`src/rtl/osd_text_writer_if.sv`:
```
// osd_text_writer_if
//   Bundles the command handshake, the message ROM read port and the
//   character RAM write port of osd_text_writer.
//   cmd_valid/cmd_ready/cmd_op/cmd_row/cmd_col/cmd_msg_id : command channel
//   msg_rom_addr / msg_rom_data                           : message ROM (1-cycle latency)
//   wr_en / wr_addr / wr_data                             : character RAM write port
//   slave  : the writer itself
//   master : command issuer plus ROM/RAM models
interface osd_text_writer_if;
   logic       cmd_valid;
   logic       cmd_ready;
   logic [1:0] cmd_op;
   logic [4:0] cmd_row;
   logic [4:0] cmd_col;
   logic [3:0] cmd_msg_id;
   logic [8:0] msg_rom_addr;
   logic [7:0] msg_rom_data;
   logic       wr_en;
   logic [10:0] wr_addr;
   logic [7:0] wr_data;

   modport slave (
      input  cmd_valid, cmd_op, cmd_row, cmd_col, cmd_msg_id, msg_rom_data,
      output cmd_ready, msg_rom_addr, wr_en, wr_addr, wr_data
   );

   modport master (
      output cmd_valid, cmd_op, cmd_row, cmd_col, cmd_msg_id, msg_rom_data,
      input  cmd_ready, msg_rom_addr, wr_en, wr_addr, wr_data
   );
endinterface

```
`src/rtl/osd_text_writer.sv`:
```
// osd_text_writer
//   Fills the OSD character RAM from commands (clear / write string / show /
//   hide) and drives the overlay enable, which times out after a number of
//   vblank rising edges.
//   clk        : master clock
//   reset      : synchronous, active low
//   vblank     : vertical blank from video timing
//   bus        : command channel, message ROM port, character RAM write port
//   osd_active : overlay enable (registered)
//   busy       : high whenever a command cannot be accepted
//
//   state | meaning
//   ------+-----------------------------------------------------------
//   IDLE  | cmd_ready high; show/hide execute here in one cycle
//   CLEAR | one blank write per cycle over the whole character RAM
//   FETCH | message ROM address for character idx is on msg_rom_addr
//   WRITE | ROM data valid; write it or terminate the string
module osd_text_writer #(
   parameter int SCREEN_COLS    = 32,
   parameter int SCREEN_ROWS    = 32,
   parameter int MSG_LEN_MAX    = 32,
   parameter int TIMEOUT_FRAMES = 120,
   parameter logic [7:0] BLANK_CHAR = 8'h20
) (
   input  logic               clk,
   input  logic               reset,
   input  logic               vblank,
   osd_text_writer_if.slave   bus,
   output logic               osd_active,
   output logic               busy
);

   localparam int TW = (TIMEOUT_FRAMES == 0) ? 1 : $clog2(TIMEOUT_FRAMES + 1);
   localparam int IW = $clog2(MSG_LEN_MAX + 1);
   localparam logic [10:0] LAST_CELL = 11'(SCREEN_COLS * SCREEN_ROWS - 1);
   localparam logic [TW-1:0] RELOAD  = TW'(TIMEOUT_FRAMES);

   typedef enum logic [1:0] {S_IDLE, S_CLEAR, S_FETCH, S_WRITE} state_t;

   state_t         state, state_n;
   logic [IW-1:0]  idx, idx_n;
   logic [4:0]     row_q, row_n, col_q, col_n;
   logic [3:0]     id_q, id_n;
   logic           wr_en_q, wr_en_n;
   logic [10:0]    wr_addr_q, wr_addr_n;
   logic [7:0]     wr_data_q, wr_data_n;
   logic [8:0]     rom_addr_q, rom_addr_n;
   logic           active_n;
   logic [TW-1:0]  timer, timer_n;
   logic           vb, vb_d, vb_rise;
   logic           str_done;

   assign vb_rise = vb & ~vb_d;

   assign bus.cmd_ready    = (state == S_IDLE);
   assign busy             = ~bus.cmd_ready;
   assign bus.wr_en        = wr_en_q;
   assign bus.wr_addr      = wr_addr_q;
   assign bus.wr_data      = wr_data_q;
   assign bus.msg_rom_addr = rom_addr_q;

   assign str_done = (bus.msg_rom_data == 8'h00) ||
                     (32'(idx) == MSG_LEN_MAX) ||
                     ((32'(col_q) + 32'(idx)) >= SCREEN_COLS);

   always_comb begin
      state_n    = state;
      idx_n      = idx;
      row_n      = row_q;
      col_n      = col_q;
      id_n       = id_q;
      wr_en_n    = 1'b0;
      wr_addr_n  = wr_addr_q;
      wr_data_n  = wr_data_q;
      rom_addr_n = rom_addr_q;
      active_n   = osd_active;
      timer_n    = timer;

      // Frame countdown; any reload/force below overrides it in the same cycle.
      if (vb_rise && timer != '0) begin
         timer_n = timer - TW'(1);
         if (timer == TW'(1)) active_n = 1'b0;
      end

      case (state)
         S_IDLE: begin
            if (bus.cmd_valid) begin
               case (bus.cmd_op)
                  2'd0: begin
                     state_n   = S_CLEAR;
                     active_n  = 1'b0;
                     timer_n   = '0;
                     wr_en_n   = 1'b1;
                     wr_addr_n = '0;
                     wr_data_n = BLANK_CHAR;
                  end
                  2'd1: begin
                     state_n    = S_FETCH;
                     idx_n      = '0;
                     row_n      = bus.cmd_row;
                     col_n      = bus.cmd_col;
                     id_n       = bus.cmd_msg_id;
                     rom_addr_n = 9'(bus.cmd_msg_id * MSG_LEN_MAX);
                  end
                  2'd2: begin
                     active_n = 1'b1;
                     timer_n  = RELOAD;
                  end
                  default: begin
                     active_n = 1'b0;
                     timer_n  = '0;
                  end
               endcase
            end
         end
         S_CLEAR: begin
            // wr_en is already high on entry, so it is high for every CLEAR cycle.
            if (wr_addr_q == LAST_CELL) begin
               state_n = S_IDLE;
            end else begin
               wr_en_n   = 1'b1;
               wr_addr_n = wr_addr_q + 11'd1;
            end
         end
         S_FETCH: begin
            state_n = S_WRITE;
         end
         S_WRITE: begin
            if (str_done) begin
               state_n  = S_IDLE;
               active_n = 1'b1;
               timer_n  = RELOAD;
            end else begin
               state_n    = S_FETCH;
               wr_en_n    = 1'b1;
               wr_addr_n  = 11'(row_q * SCREEN_COLS + 32'(col_q) + 32'(idx));
               wr_data_n  = bus.msg_rom_data;
               idx_n      = idx + IW'(1);
               rom_addr_n = 9'(id_q * MSG_LEN_MAX + 32'(idx) + 1);
            end
         end
         default: state_n = S_IDLE;
      endcase
   end

   always_ff @(posedge clk) begin
      if (!reset) begin
         state      <= S_IDLE;
         idx        <= '0;
         row_q      <= '0;
         col_q      <= '0;
         id_q       <= '0;
         wr_en_q    <= 1'b0;
         wr_addr_q  <= '0;
         wr_data_q  <= '0;
         rom_addr_q <= '0;
         osd_active <= 1'b0;
         timer      <= '0;
         vb         <= 1'b0;
         vb_d       <= 1'b0;
      end else begin
         state      <= state_n;
         idx        <= idx_n;
         row_q      <= row_n;
         col_q      <= col_n;
         id_q       <= id_n;
         wr_en_q    <= wr_en_n;
         wr_addr_q  <= wr_addr_n;
         wr_data_q  <= wr_data_n;
         rom_addr_q <= rom_addr_n;
         osd_active <= active_n;
         timer      <= timer_n;
         vb         <= vblank;
         vb_d       <= vb;
      end
   end

endmodule

```
`src/flat_wrapper.sv`:
```
// flat-port wrapper written by rule: the top's interface ports become plain ports
module osd_text_writer_flat 
#(
   parameter int SCREEN_COLS    = 32,
   parameter int SCREEN_ROWS    = 32,
   parameter int MSG_LEN_MAX    = 32,
   parameter int TIMEOUT_FRAMES = 120,
   parameter logic [7:0] BLANK_CHAR = 8'h20
)
  (clk, reset, vblank, osd_active, busy, bus_cmd_valid, bus_cmd_op, bus_cmd_row, bus_cmd_col, bus_cmd_msg_id, bus_msg_rom_data, bus_cmd_ready, bus_msg_rom_addr, bus_wr_en, bus_wr_addr, bus_wr_data);
  osd_text_writer_if bus_i ();
  input  logic clk;
  input  logic reset;
  input  logic vblank;
  output logic osd_active;
  output logic busy;
  input wire logic [$bits(bus_i.cmd_valid)-1:0] bus_cmd_valid;
  input wire logic [$bits(bus_i.cmd_op)-1:0] bus_cmd_op;
  input wire logic [$bits(bus_i.cmd_row)-1:0] bus_cmd_row;
  input wire logic [$bits(bus_i.cmd_col)-1:0] bus_cmd_col;
  input wire logic [$bits(bus_i.cmd_msg_id)-1:0] bus_cmd_msg_id;
  input wire logic [$bits(bus_i.msg_rom_data)-1:0] bus_msg_rom_data;
  output wire logic [$bits(bus_i.cmd_ready)-1:0] bus_cmd_ready;
  output wire logic [$bits(bus_i.msg_rom_addr)-1:0] bus_msg_rom_addr;
  output wire logic [$bits(bus_i.wr_en)-1:0] bus_wr_en;
  output wire logic [$bits(bus_i.wr_addr)-1:0] bus_wr_addr;
  output wire logic [$bits(bus_i.wr_data)-1:0] bus_wr_data;
  assign bus_i.cmd_valid = bus_cmd_valid;
  assign bus_i.cmd_op = bus_cmd_op;
  assign bus_i.cmd_row = bus_cmd_row;
  assign bus_i.cmd_col = bus_cmd_col;
  assign bus_i.cmd_msg_id = bus_cmd_msg_id;
  assign bus_i.msg_rom_data = bus_msg_rom_data;
  assign bus_cmd_ready = bus_i.cmd_ready;
  assign bus_msg_rom_addr = bus_i.msg_rom_addr;
  assign bus_wr_en = bus_i.wr_en;
  assign bus_wr_addr = bus_i.wr_addr;
  assign bus_wr_data = bus_i.wr_data;
  osd_text_writer #(.SCREEN_COLS(SCREEN_COLS), .SCREEN_ROWS(SCREEN_ROWS), .MSG_LEN_MAX(MSG_LEN_MAX), .TIMEOUT_FRAMES(TIMEOUT_FRAMES), .BLANK_CHAR(BLANK_CHAR)) u_core (.clk(clk), .reset(reset), .vblank(vblank), .bus(bus_i), .osd_active(osd_active), .busy(busy));
endmodule
```
`config.mk`:
```
export PLATFORM = ihp-sg13g2
export DESIGN_NAME = osd_text_writer_flat
export DESIGN_NICKNAME = d
export VERILOG_FILES = /design/src/rtl/osd_text_writer_if.sv /design/src/rtl/osd_text_writer.sv /design/src/flat_wrapper.sv
export SDC_FILE = /design/constraint.sdc
export NUM_CORES = 1
export LEC_CHECK = 0
export BUFFER_PORTS_ARGS = -buffer_cell sg13g2_buf_1
export CORE_MARGIN = 24
export CORE_UTILIZATION = 24
export CTS_CLUSTER_SIZE = 7
export DETAILED_ROUTE_END_ITERATION = 10
export GPL_ROUTABILITY_DRIVEN = 0
export GPL_TIMING_DRIVEN = 0
export HOLD_SLACK_MARGIN = 0.12
export PLACE_DENSITY = 0.53
export SETUP_SLACK_MARGIN = 0.15
export SLEW_MARGIN = 20
export SYNTH_ARGS = -nofsm -noshare
export SYNTH_HDL_FRONTEND = slang
export SYNTH_SLANG_ARGS = --single-unit
```
`constraint.sdc`:
```
create_clock -name clk -period 1.3 [get_ports clk]
set_input_delay 0 -clock clk [delete_from_list [all_inputs] [get_ports clk]]
set_output_delay 0 -clock clk [all_outputs]
set_load 0.05 [all_outputs]
```
## Word level (Yosys, flattened, before mapping)

Index checks and enable logic that the tools add are counted.
Widths: inputs -> output; s select.

- Flip-flop bits (word level): 61
- Input port bits: 28
- Word-level logic and storage cells: 92

- Add/sub/neg operators: 8
- Magnitude comparators: 1
- Equality and inequality tests: 15
- Mux-type cells: 38
- Bitwise operators: 3
- Reductions and logical operators: 14

Operators by type and width:

| operator | count |
|---|---|
| $mux 11 | 4 |
| $pmux 11 s3 | 1 |
| $ge 32x6->1 const B | 1 |
| $pmux 7 s2 | 2 |
| $mux 9 | 3 |
| $mux 8 | 3 |
| $mux 7 | 3 |
| $mux 6 | 3 |
| $pmux 9 s2 | 1 |
| $pmux 8 s2 | 1 |
| $pmux 6 s2 | 1 |
| $add 10x5->11 | 1 |
| $add 11x1->11 const B | 1 |
| $add 11x6->11 | 1 |
| $eq 11x10->1 const B | 1 |
| $ne 2x2->1 const B | 5 |
| $add 9x1->9 const B | 1 |
| $add 9x6->9 | 1 |
| $logic_not 8->1 | 1 |
| $mux 1 | 8 |
| $pmux 2 s4 | 1 |
| $reduce_and 4->1 | 2 |
| $add 5x6->7 | 1 |
| $eq 7x1->1 const B | 1 |
| other kinds (21) | 31 |

## Logic depth before layout (Yosys ltp)

Gate-level depths: netlist of the first run.

- Depth after elaboration: 7
- Depth in mapped cells: 9
- Depth with buffers taken out: 6

## Worst setup path after synthesis of the first run

OpenSTA, ideal clock, no wires.

- Kind: reg-to-reg
- From: register u_core.wr_addr_q[0] (netlist: u_core.bus.wr_addr[0])
- To: register u_core.wr_addr_q[9] (netlist: u_core.bus.wr_addr[9])
- Setup time: 129 ps
- Arrival time: 1,246 ps
- Data required time: 1,171 ps
- Slack: -75 ps
- Cell stages (with the launch flop): 7
- Clock period less this slack: 1,375 ps
- Cells stage by stage: dfrbpq_1 -> nand3_1 -> nor4_1 -> o21ai_1 -> a21oi_2 -> a221oi_1 -> o21ai_1

- Word-level cells in the longest chain between the ends: 3
- Elaborated cells on any way between the ends: 6
- Those cells by class: 1 x add/sub; 2 x eq/ne; 2 x mux; 1 x reduce/logical

RTL lines:

| item | line | RTL |
|---|---|---|
| start, declared | osd_text_writer.sv:45 | `logic [10:0] wr_addr_q, wr_addr_n;` |
| start signal, assigned | osd_text_writer.sv:168 | `wr_addr_q <= wr_addr_n;` |
| $add 11x1->11 / $eq 11x10->1 (equally long branches) | osd_text_writer.sv:122, osd_text_writer.sv:118 |  |
| $mux 11 / $ne 2x2->1 (equally long branches) | - |  |
| $pmux 11 s3 / $reduce_and 5->1 (equally long branches) | - |  |

Several ways; a longest one is shown, not always the timed one. The select of a mux whose other input is x is not followed.
A chain may end at the register's enable or synchronous reset.

==> metrics.md, run 1 <==
| Metric | Value |
|---|---|
| Req. time, crit path | 1.36 ns |
| First-pass GRT wire length | 23130 um |
| Final Hold Fails | 0 |
| Max-slew headroom | 86.31% |
| Drt first pass iters | 4 |
| Mux cell area share after synthesis | 0% |
| Launch point of the worst reg-to-reg path | u_core.bus.msg_rom_addr[3]$_SDFFE_PN0P_ |
| Sequential share of power | 59.3% |
| Clk root buf | buf_8 |
| Final min period | 1.487 ns |
| GRT Total Usage | 4.767% |
| Leak | 1041 nW |
| Mapped Area | 6069 um2 |
| End of the critical path | u_core.bus.msg_rom_addr[4]$_SDFFE_PN0P_ |
| Most used cell, CP | buf_16 |
| # setup viols final | 37 |
| Tot Pwr | 4.159 mW |
| Commonest non-fill, non-tap cells in the layout | 113 x buf_1, 56 x tiehi, 46 x nand2_1, 44 x dfrbpq_1, 39 x o21ai_1 |
| Dpl cells | 546 |
| Ranking of synthesized cells by area | dfrbpq_1 45%, nand2_1 6.2%, o21ai_1 5.8% |
| Worst-case vdd ir drop | 6.190 mV |
| Setup crit end kind | flip-flop |
| Post-Syn Instances | 410 |
| R2R setup slack | -0.19 ns |
| Max-Cap Viols | 0 |
| Layout Utilization | 35.03% |
| Critical path type | flip-flop to flip-flop |
| Layout Cells excl Fill | 619 |
| Wire length on Metal2 | 8375 um |
| Worst Setup SP | u_core.bus.msg_rom_addr[3]$_SDFFE_PN0P_ |
| Initial antenna violation count | 0 |
| Core area | 24620 um2 |
| Hold/Removal Path Class | input pin to flip-flop |
| Max-slew violation count | 0 |
| Int Power | 3.291 mW |
| Sink Count | 56 |
| # rows | 41 |
| Die area | 42860 um2 |
| Clk Latency, worst-skew pair | 0.18 ns |
| CTS tree | built |
| Pins over their fanout limit | 0 |
| Largest net degree at the start of global routing | 9 |
| Logic gate share of total power | 16.1% |
| Worst path max stage delay | 0.19 ns |
| Tcrit/Tclk final | 114.4% |
| Number of DRC markers in iteration 0 | 174 |
| Detail Placement HPWL | 11880 um |
| Ratio of cells with drive above 1 in the final layout | 14.22% |
| Worst setup margin | -0.1871 ns |
| Worst hold slack | 0.1616 ns |
| Area share of and/or/nand/nor cells after synthesis | 26.79% |
| IO buf count | 59 |
| I/O pins | 60 |
| Sw Share | 20.85% |
| Crit path DAT | 1.54 ns |
| Post-route ant nets | 0 |
| Synth Flop Type | dfrbpq_1 |
| Setup TNS | -4.247 ns |
| Wire per inst | 25.02 um |
| CP max-delay cell | dfrbpq_2 |
| WL Metal4 | 551 um |
| Gr ovfl total | 0 |
| Failing checks | setup timing |
| Top-area cell type share of the netlist area | 45.20% |
| Clock Skew | 0.006389 ns |
| Final nets | 643 |
| H-Tree Depth | 3 |
| Status | complete, but fails checks |
| Syn avg cell area | 14.80 um2 |
| Clock Tree Buf Depth | 2 |
| Reg2reg end | u_core.bus.msg_rom_addr[4]$_SDFFE_PN0P_ |
| Fmax | 0.6724 GHz |
| Ant. Diodes | 0 |
| Die Span Y | 207.0 um |
| Area growth from synthesis to layout | 42.12% |
| Vias in the first global route | 3414 |
| Complex-gate fraction of the synthesized area | 15.57% |
| RSZ-0062 raised after global routing | yes |
| Clock network fraction of design power | 24.5% |
| CP Cell Sequence | buf_8, buf_16, a22oi_1, o21ai_1, a221oi_1, buf_4, buf_16, a21oi_2, buf_8, buf_16, or3_1, a21oi_2 |
| Slew @ Worst Pin | 0.3433 ns |
| Post-synthesis sequential area ratio | 45.20% |
| # DRC | 0 |
| Commonest non-fill, non-tap cell in the layout | buf_1 |
| # Taps | 0 |
| DR vias | 3464 |
| Net switching power | 867.1 uW |
| XOR/XNOR Fraction of Synth Area | 5.023% |
| Synthesis-stage register bit count | 56 |
| Total wire length | 15490 um |
| Largest area contributor in the netlist | dfrbpq_1 |
| Initial Util | 24.65% |
| Die Wd | 207.0 um |
| Num CTS Buffers | 9 |
| Pwr Density | 482.1 nW/um2 |
| Crit start category | flip-flop |
| Yosys warns | 1 |
| Vias per cell | 5.596 |
| Worst r2r path cells | 12 |
| Clock transition at path regs | 0.04 ns |
| Post-synth cell types | 32 |
| Wire length on Metal3 | 6559 um |
| CP Max Fanout | 7 |
| Largest family of logic cells by synthesized area | simple AND/OR/NAND/NOR gates |
-- area by class of cell --
type	instances	area [um2]
Buffer	32	444.5
Clock buffer	15	255.8
Fill cell	1640	16000
Inverter	20	110.7
Multi-Input combinational cell	301	2972
Sequential cell	56	2765
Tie cell	56	406.4
Timing Repair Buffer	139	1671
-- sequential cells by signal, summed over array words and instances (netlist names), 2 cells and up --
register	flops
u_core.timer	7
u_core.bus.msg_rom_addr	9
u_core.row_q	5
u_core.id_q	4
u_core.bus.wr_data	8
u_core.bus.wr_addr	11
u_core.col_q	5
u_core.state	2
-- kinds of logic (layout without fill, tap and decap cells) --
kind of cell / Yosys count / after routing
AOI/OAI and AO/OA: 96 / 96
other: 1 / 56
and+or+nand+nor: 184 / 184
buffers and inverters: 52 / 206
xor gates and xnor gates: 21 / 21
DFF: 56 / 56
-- critical path: cells and delay by family (launching register included) --
kind	cells	cell delay, ns
buffers and inverters	6	0.55
AOI/OAI and AO/OA	5	0.48
DFF	1	0.19
and+or+nand+nor	1	0.14
-- how the worst min path moves through the flow --
stage,startpoint,depth (start not counted),to,slack [ns]
2_1_floorplan,vblank,1,u_core.vb$_SDFF_PN0_,0.09
3_3_place_gp,vblank,2,u_core.vb$_SDFF_PN0_,0.15
3_5_place_dp,vblank,2,u_core.vb$_SDFF_PN0_,0.15
4_1_cts,bus_cmd_valid,5,u_core.state[1]$_SDFFE_PN0P_,0.14
5_1_grt,bus_cmd_valid,5,u_core.state[1]$_SDFFE_PN0P_,0.17
6_report,bus_cmd_valid,5,u_core.state[1]$_SDFFE_PN0P_,0.16
-- per-layer routing --
layer,GRT usage (%),vias up,share of wire [%]
Metal4,0.1033,0,3.6
Metal2,12.21,1557,54
Metal3,7.295,87,42
Metal1,-,1820,-
Metal5,0,-,0
-- synth_stat cells, drive strengths merged (3+ instances only) --
cell / number
or3: 7
dfrbpq: 56
nand2b: 4
a22oi: 8
or2: 3
inv: 20
nand3: 25
nor3: 10
xnor2: 16
o21ai: 39
buf: 32
xor2: 5
nand4: 18
a221oi: 6
a21o: 4
nor4: 4
and2: 20
nand3b: 6
nor2b: 4
nor2: 29
nand2: 52
a21oi: 39
-- per-stage QoR --
step | worst slack, ns | area (um2)
final | -0.1871 | 8626
after global routing | -0.2694 | 8626
after CTS | -0.1811 | 8310
after detailed placement | -0.7368 | 7141
after global placement | -0.1647 | 6982
after floorplan | 0.03031 | 6554
-- power by group through the flow --
stage	Sequential (mW)	Clock [mW]	Combinational (mW)
2_1_floorplan	2.53	0	0.298
3_3_place_gp	2.49	0	0.476
3_5_place_dp	2.49	0	0.499
4_1_cts	2.47	1.05	0.619
5_1_grt	2.47	1.11	0.727
6_report	2.47	1.02	0.670
-- what timing repair did --
| action | in CTS | in global routing |
|---|---|---|
| hold buffers | 23 | 0 |
| setup buffers | 26 | 9 |
| pin swaps | 24 | 14 |
| setup endpoints to repair | 47 | 49 |
| endpoints found under the hold margin | 25 | 0 |
| gates cloned | 0 | 0 |
| gates resized for setup | 47 | 33 |
(Power assumes the default switching activity.)
==> run 2: changes to the inputs <==
--- a/config.mk
+++ b/config.mk
@@ -13,7 +13,6 @@
 export GPL_ROUTABILITY_DRIVEN = 0
 export GPL_TIMING_DRIVEN = 0
 export HOLD_SLACK_MARGIN = 0.12
-export PLACE_DENSITY = 0.53
 export SETUP_SLACK_MARGIN = 0.15
 export SLEW_MARGIN = 20
 export SYNTH_ARGS = -nofsm -noshare
==> run 2 against run 1 <==
Net effect: the flow still finishes with violations (setup timing); wire length down 3.3%; register-to-register slack about the same; flip-flop and latch count unchanged; hold slack worse by 0.0022 ns; fmax down 0.96%; critical path depth unchanged; core utilization down 0.38 points; setup slack worse by 0.014 ns; global-route usage down 0.12 points; die area unchanged; critical path type unchanged; largest power group unchanged.
==> metrics.md, run 2 (same netlist as run 1, synthesis figures left out) <==
| Metric | Value |
|---|---|
| Status | complete, but fails checks |
| Failing checks | setup timing |
| Pre-CTS WS | -0.7173 ns |
| Worst-case vdd ir drop | 4.546 mV |
| Die Span Y | 207.0 um |
| CP Max Fanout | 8 |
| Initial Util | 24.65% |
| Worst setup margin | -0.2015 ns |
| Num CTS Buffers | 9 |
| Vias in the first global route | 3333 |
| Post-route ant nets | 0 |
| Critical path type | flip-flop to flip-flop |
| Clk Latency, worst-skew pair | 0.18 ns |
| Max-Cap Viols | 0 |
| Setup crit end kind | flip-flop |
| # DRC | 0 |
| Metal2 Resource Use GR | 11.92% |
| CTS tree | built |
| Final Hold Fails | 0 |
| Pins over their fanout limit | 0 |
| Worst hold slack | 0.1594 ns |
| Max-slew headroom | 86.58% |
| WL Metal4 | 714 um |
| Final nets | 648 |
| Clock transition at path regs | 0.03 ns |
| Number of DRC markers in iteration 0 | 167 |
| Vias per cell | 5.476 |
| Setup TNS | -4.984 ns |
| Die Wd | 207.0 um |
| Crit path DAT | 1.55 ns |
| Tcrit/Tclk final | 115.5% |
| R2R setup slack | -0.20 ns |
| Ant. Diodes | 0 |
| Core area | 24620 um2 |
| Ratio of cells with drive above 1 in the final layout | 12.82% |
| Commonest non-fill, non-tap cell in the layout | buf_1 |
| Hold_sp | reset |
| Hold/Removal Path Class | input pin to flip-flop |
| Final min period | 1.502 ns |
| H-Tree Depth | 3 |
| Global route hottest layer | Metal2 |
| Fmax | 0.6660 GHz |
| Sink Count | 56 |
| Dpl cells | 546 |
| Leak | 1046 nW |
| Max-slew violation count | 0 |
| # setup viols final | 39 |
| Die area | 42860 um2 |
| # Taps | 0 |
| Launch point of the worst reg-to-reg path | u_core.bus.msg_rom_addr[3]$_SDFFE_PN0P_ |
| Crit start category | flip-flop |
| IO buf count | 59 |
| Worst Setup SP | u_core.bus.msg_rom_addr[3]$_SDFFE_PN0P_ |
| GR Util Metal3 | 7.182% |
| DR vias | 3417 |
| Detail Placement HPWL | 11360 um |
| Drt first pass iters | 4 |
| RSZ-0062 raised after global routing | yes |
| Max FFs per register | 11 |
| Slew @ Worst Pin | 0.3364 ns |
| Wire length on Metal3 | 6471 um |
| Commonest non-fill, non-tap cells in the layout | 121 x buf_1, 56 x tiehi, 49 x nand2_1, 45 x dfrbpq_1, 39 x o21ai_1 |
| Initial antenna violation count | 0 |
| Req. time, crit path | 1.35 ns |
| Wire length on Metal2 | 7796 um |
| I/O pins | 60 |
| Clk root buf | buf_8 |
| First-pass GRT wire length | 22450 um |
| Area growth from synthesis to layout | 40.57% |
| Clock Tree Buf Depth | 2 |
| GRT Total Usage | 4.648% |
| # rows | 41 |
| Layout Cells excl Fill | 624 |
| Layout Utilization | 34.65% |
| Pwr Density | 481.5 nW/um2 |
| Clock Skew | 0.003587 ns |
| Largest net degree at the start of global routing | 9 |
| Wire per inst | 24.01 um |
| Total wire length | 14980 um |
| Metal4 usage in global routing | 0% |
| Gr ovfl total | 0 |
==> run 2: changes by cell type in the layout (fill, tap and decap cells not counted), sizes merged <==
cell,delta
buf,+5
==> run 2: layout make-up <==
type,count,area [um2]
Multi-Input combinational cell,301,2965
Buffer,32,439.1
Timing Repair Buffer,144,1593
Inverter,20,108.9
Clock buffer,15,255.8
Tie cell,56,406.4
Fill cell,1637,16090
Sequential cell,56,2763
==> run 2: final timing paths <==
path,endpoint,cells past startpoint
worst max-delay path,u_core.bus.msg_rom_addr[4]$_SDFFE_PN0P_,12
worst min-delay path,u_core.bus.wr_addr[4]$_SDFFE_PN0P_,4
worst min register to register,u_core.vb_d$_SDFF_PN0_,1
worst max register to register,u_core.bus.msg_rom_addr[4]$_SDFFE_PN0P_,12
==> run 2: routing by layer <==
layer   vias up  share of wire (%)
Metal5        -                  0
Metal4        0                4.8
Metal3       91                 43
Metal2     1493                 52
Metal1     1833                  -
==> run 2: worst max-delay path, cell delays in order (launching register included) <==
cell and delay, ns:
dfrbpq_2 0.19, buf_8 0.08, buf_16 0.07, a22oi_1 0.08, o21ai_1 0.09, a221oi_1 0.19
buf_4 0.16, buf_16 0.08, a21oi_2 0.07, buf_8 0.10, buf_16 0.07, or3_1 0.13
a21oi_2 0.07
==> run 2: stage by stage <==
stage               total power, mW  area, um2
finish                        4.108       8531
global route                  4.264       8531
CTS                           4.106       8281
detailed placement            2.983       7141
global placement              2.963       6982
floorplan                     2.830       6554
==> run 2: report_power, final <==
part | switching, mW | total [mW] | internal, mW
combinational | 0.370 | 0.644 | 0.274
sequential | 0.0338 | 2.47 | 2.43
clock | 0.433 | 0.996 | 0.562
total | 0.837 | 4.11 | 3.27
==> run 2: repair_timing <==
action	in CTS	in global routing
resized for setup	51	17
setup endpoints to repair	48	48
setup buffers	23	17
hold endpoints to repair	26	0
hold buffers	23	0
pin swaps	23	19
==> run 3: changes to the inputs <==
--- a/config.mk
+++ b/config.mk
@@ -7,7 +7,7 @@
 export LEC_CHECK = 0
 export BUFFER_PORTS_ARGS = -buffer_cell sg13g2_buf_1
 export CORE_MARGIN = 24
-export CORE_UTILIZATION = 24
+export CORE_UTILIZATION = 40
 export CTS_CLUSTER_SIZE = 7
 export DETAILED_ROUTE_END_ITERATION = 10
 export GPL_ROUTABILITY_DRIVEN = 0
==> run 3 against run 2 <==
Net effect: the run still ends with setup timing unresolved; cell area grew 1.4%; register-to-register slack lost 0.06 ns; cell count grew 1.9%; critical path depth grew 1; global-route usage grew 2.1 points; wire length shrank 1.0%; critical endpoint unchanged; largest cell class unchanged; highest routed layer unchanged.
==> metrics.md, run 3 (same netlist as run 1, synthesis figures left out) <==
| Metric | Value |
|---|---|
| Status | complete, but fails checks |
| Failing checks | setup timing |
| Wire length on Metal2 | 7679 um |
| Pwr Density | 444.3 nW/um2 |
| Commonest non-fill, non-tap cells in the layout | 127 x buf_1, 56 x tiehi, 47 x nand2_1, 44 x dfrbpq_1, 39 x o21ai_1 |
| Number of DRC markers in iteration 0 | 184 |
| GRT Total Usage | 6.782% |
| Tcrit/Tclk final | 120.2% |
| Sink Count | 56 |
| Wire length on Metal3 | 6350 um |
| Placed Instance Area | 7141 um2 |
| Clock Tree Buf Depth | 2 |
| Launch point of the worst reg-to-reg path | u_core.bus.msg_rom_addr[3]$_SDFFE_PN0P_ |
| Gr ovfl total | 0 |
| Total wire length | 14830 um |
| DR vias | 3577 |
| # Taps | 0 |
| Fmax | 0.6400 GHz |
| Vias in the first global route | 3513 |
| WL Metal4 | 801 um |
| Num CTS Buffers | 9 |
| Max-slew violation count | 0 |
| Hold/Removal Path Class | input pin to flip-flop |
| CP Max Fanout | 8 |
| Die area | 29300 um2 |
| Detail Placement HPWL | 10640 um |
| Largest net degree at the start of global routing | 9 |
| Crit path DAT | 1.67 ns |
| CTS tree | built |
| Hold_sp | bus_cmd_op[0] |
| Ratio of cells with drive above 1 in the final layout | 14.62% |
| Ant. Diodes | 0 |
| Final Hold Fails | 0 |
| Setup crit end kind | flip-flop |
| Final min period | 1.562 ns |
| I/O pins | 60 |
| # rows | 31 |
| # setup viols final | 39 |
| Clk Latency, worst-skew pair | 0.24 ns |
| Drt first pass iters | 4 |
| Worst-case vdd ir drop | 8.673 mV |
| Pins over their fanout limit | 0 |
| Worst Setup SP | u_core.bus.msg_rom_addr[3]$_SDFFE_PN0P_ |
| Initial antenna violation count | 0 |
| Wire per inst | 23.32 um |
| Design area | 8649 um2 |
| Area growth from synthesis to layout | 42.51% |
| Post-route ant nets | 0 |
| IO buf count | 59 |
| # DRC | 0 |
| Max-slew headroom | 86.65% |
| First-pass GRT wire length | 22930 um |
| Max-Cap Viols | 0 |
| Worst setup margin | -0.2624 ns |
| Vias per cell | 5.624 |
| Die Span Y | 171.2 um |
| Pre-CTS WS | -0.7419 ns |
| Critical path type | flip-flop to flip-flop |
| Max FFs per register | 11 |
| Commonest non-fill, non-tap cell in the layout | buf_1 |
| Crit start category | flip-flop |
| Clk root buf | buf_4 |
| Final nets | 659 |
| Clock transition at path regs | 0.06 ns |
| Core area | 14400 um2 |
| RSZ-0062 raised after global routing | yes |
| Die Wd | 171.2 um |
| Fillers | 797 |
| Clock Skew | 0.008129 ns |
| Initial Util | 42.15% |
| H-Tree Depth | 3 |
| Leak | 408.7 nW |
| Req. time, crit path | 1.41 ns |
| Slew @ Worst Pin | 0.3347 ns |
-- run 3: cell count changes in the layout (fill, tap and decap cells not counted), sizes merged --
| cell | before | now |
|---|---|---|
| dlygate4sd3 | 23 | 29 |
| buf | 168 | 174 |
-- run 3: routing by layer --
| layer | track usage, % | share of wire, % | vias to the layer above |
|---|---|---|---|
| Metal5 | 0 | 0 | - |
| Metal4 | 0.5240 | 5.4 | 0 |
| Metal1 | - | - | 1849 |
| Metal3 | 10.55 | 43 | 105 |
| Metal2 | 16.80 | 52 | 1623 |
-- run 3: per-stage QoR --
step	hold slack, ns	setup TNS, ns	total power [mW]	utilization, %	instances
2_1_floorplan	0.09128	0	2.830	-	465
3_3_place_gp	0.1503	-2.272	2.955	48.49	524
3_5_place_dp	0.1522	-21.74	2.980	49.60	546
4_1_cts	0.1319	-4.324	3.805	58.08	626
5_1_grt	0.2119	-10.45	3.990	60.07	636
6_report	0.1906	-7.638	3.843	60.07	636
-- run 3: power by group --
group          total [mW]  internal (mW)  switching, mW
registers            2.46           2.42         0.0350
clock network       0.706          0.316          0.389
logic               0.680          0.295          0.385
total                3.84           3.03          0.809
-- run 3: worst max-delay path: stages, from the launching register on --
cell      delay, ns
dfrbpq_2       0.20
buf_8          0.08
buf_16         0.07
buf_1          0.07
xnor2_1        0.13
nor3_2         0.06
a221oi_1       0.16
buf_4          0.15
buf_16         0.08
a21oi_2        0.07
buf_8          0.09
buf_16         0.07
or3_1          0.13
a21oi_2        0.07
-- run 3: final timing paths --
kind / end / cells past startpoint / slack (ns)
setup / recovery: u_core.bus.msg_rom_addr[4]$_SDFFE_PN0P_ / 13 / -0.26
hold / removal: u_core.state[1]$_SDFFE_PN0P_ / 7 / 0.19
setup reg to reg: u_core.bus.msg_rom_addr[4]$_SDFFE_PN0P_ / 13 / -0.26
hold reg to reg: u_core.vb_d$_SDFF_PN0_ / 1 / 0.28
-- run 3: what timing repair did --
action | in CTS | in global routing
endpoints found under the hold margin | 33 | 0
pin swaps | 31 | 20
hold buffers | 29 | 0
endpoints found under the setup margin | 47 | 47
setup buffers | 35 | 10
resized for setup | 49 | 36
-- run 3: cell type report --
class | count | area [um2] | area share, %
Clock buffer | 16 | 181.4 | 2.098
Inverter | 20 | 116.1 | 1.343
Tie cell | 56 | 406.4 | 4.699
Multi-Input combinational cell | 301 | 3016 | 34.86
Buffer | 32 | 462.7 | 5.349
Sequential cell | 56 | 2765 | 31.97
Timing Repair Buffer | 155 | 1702 | 19.68
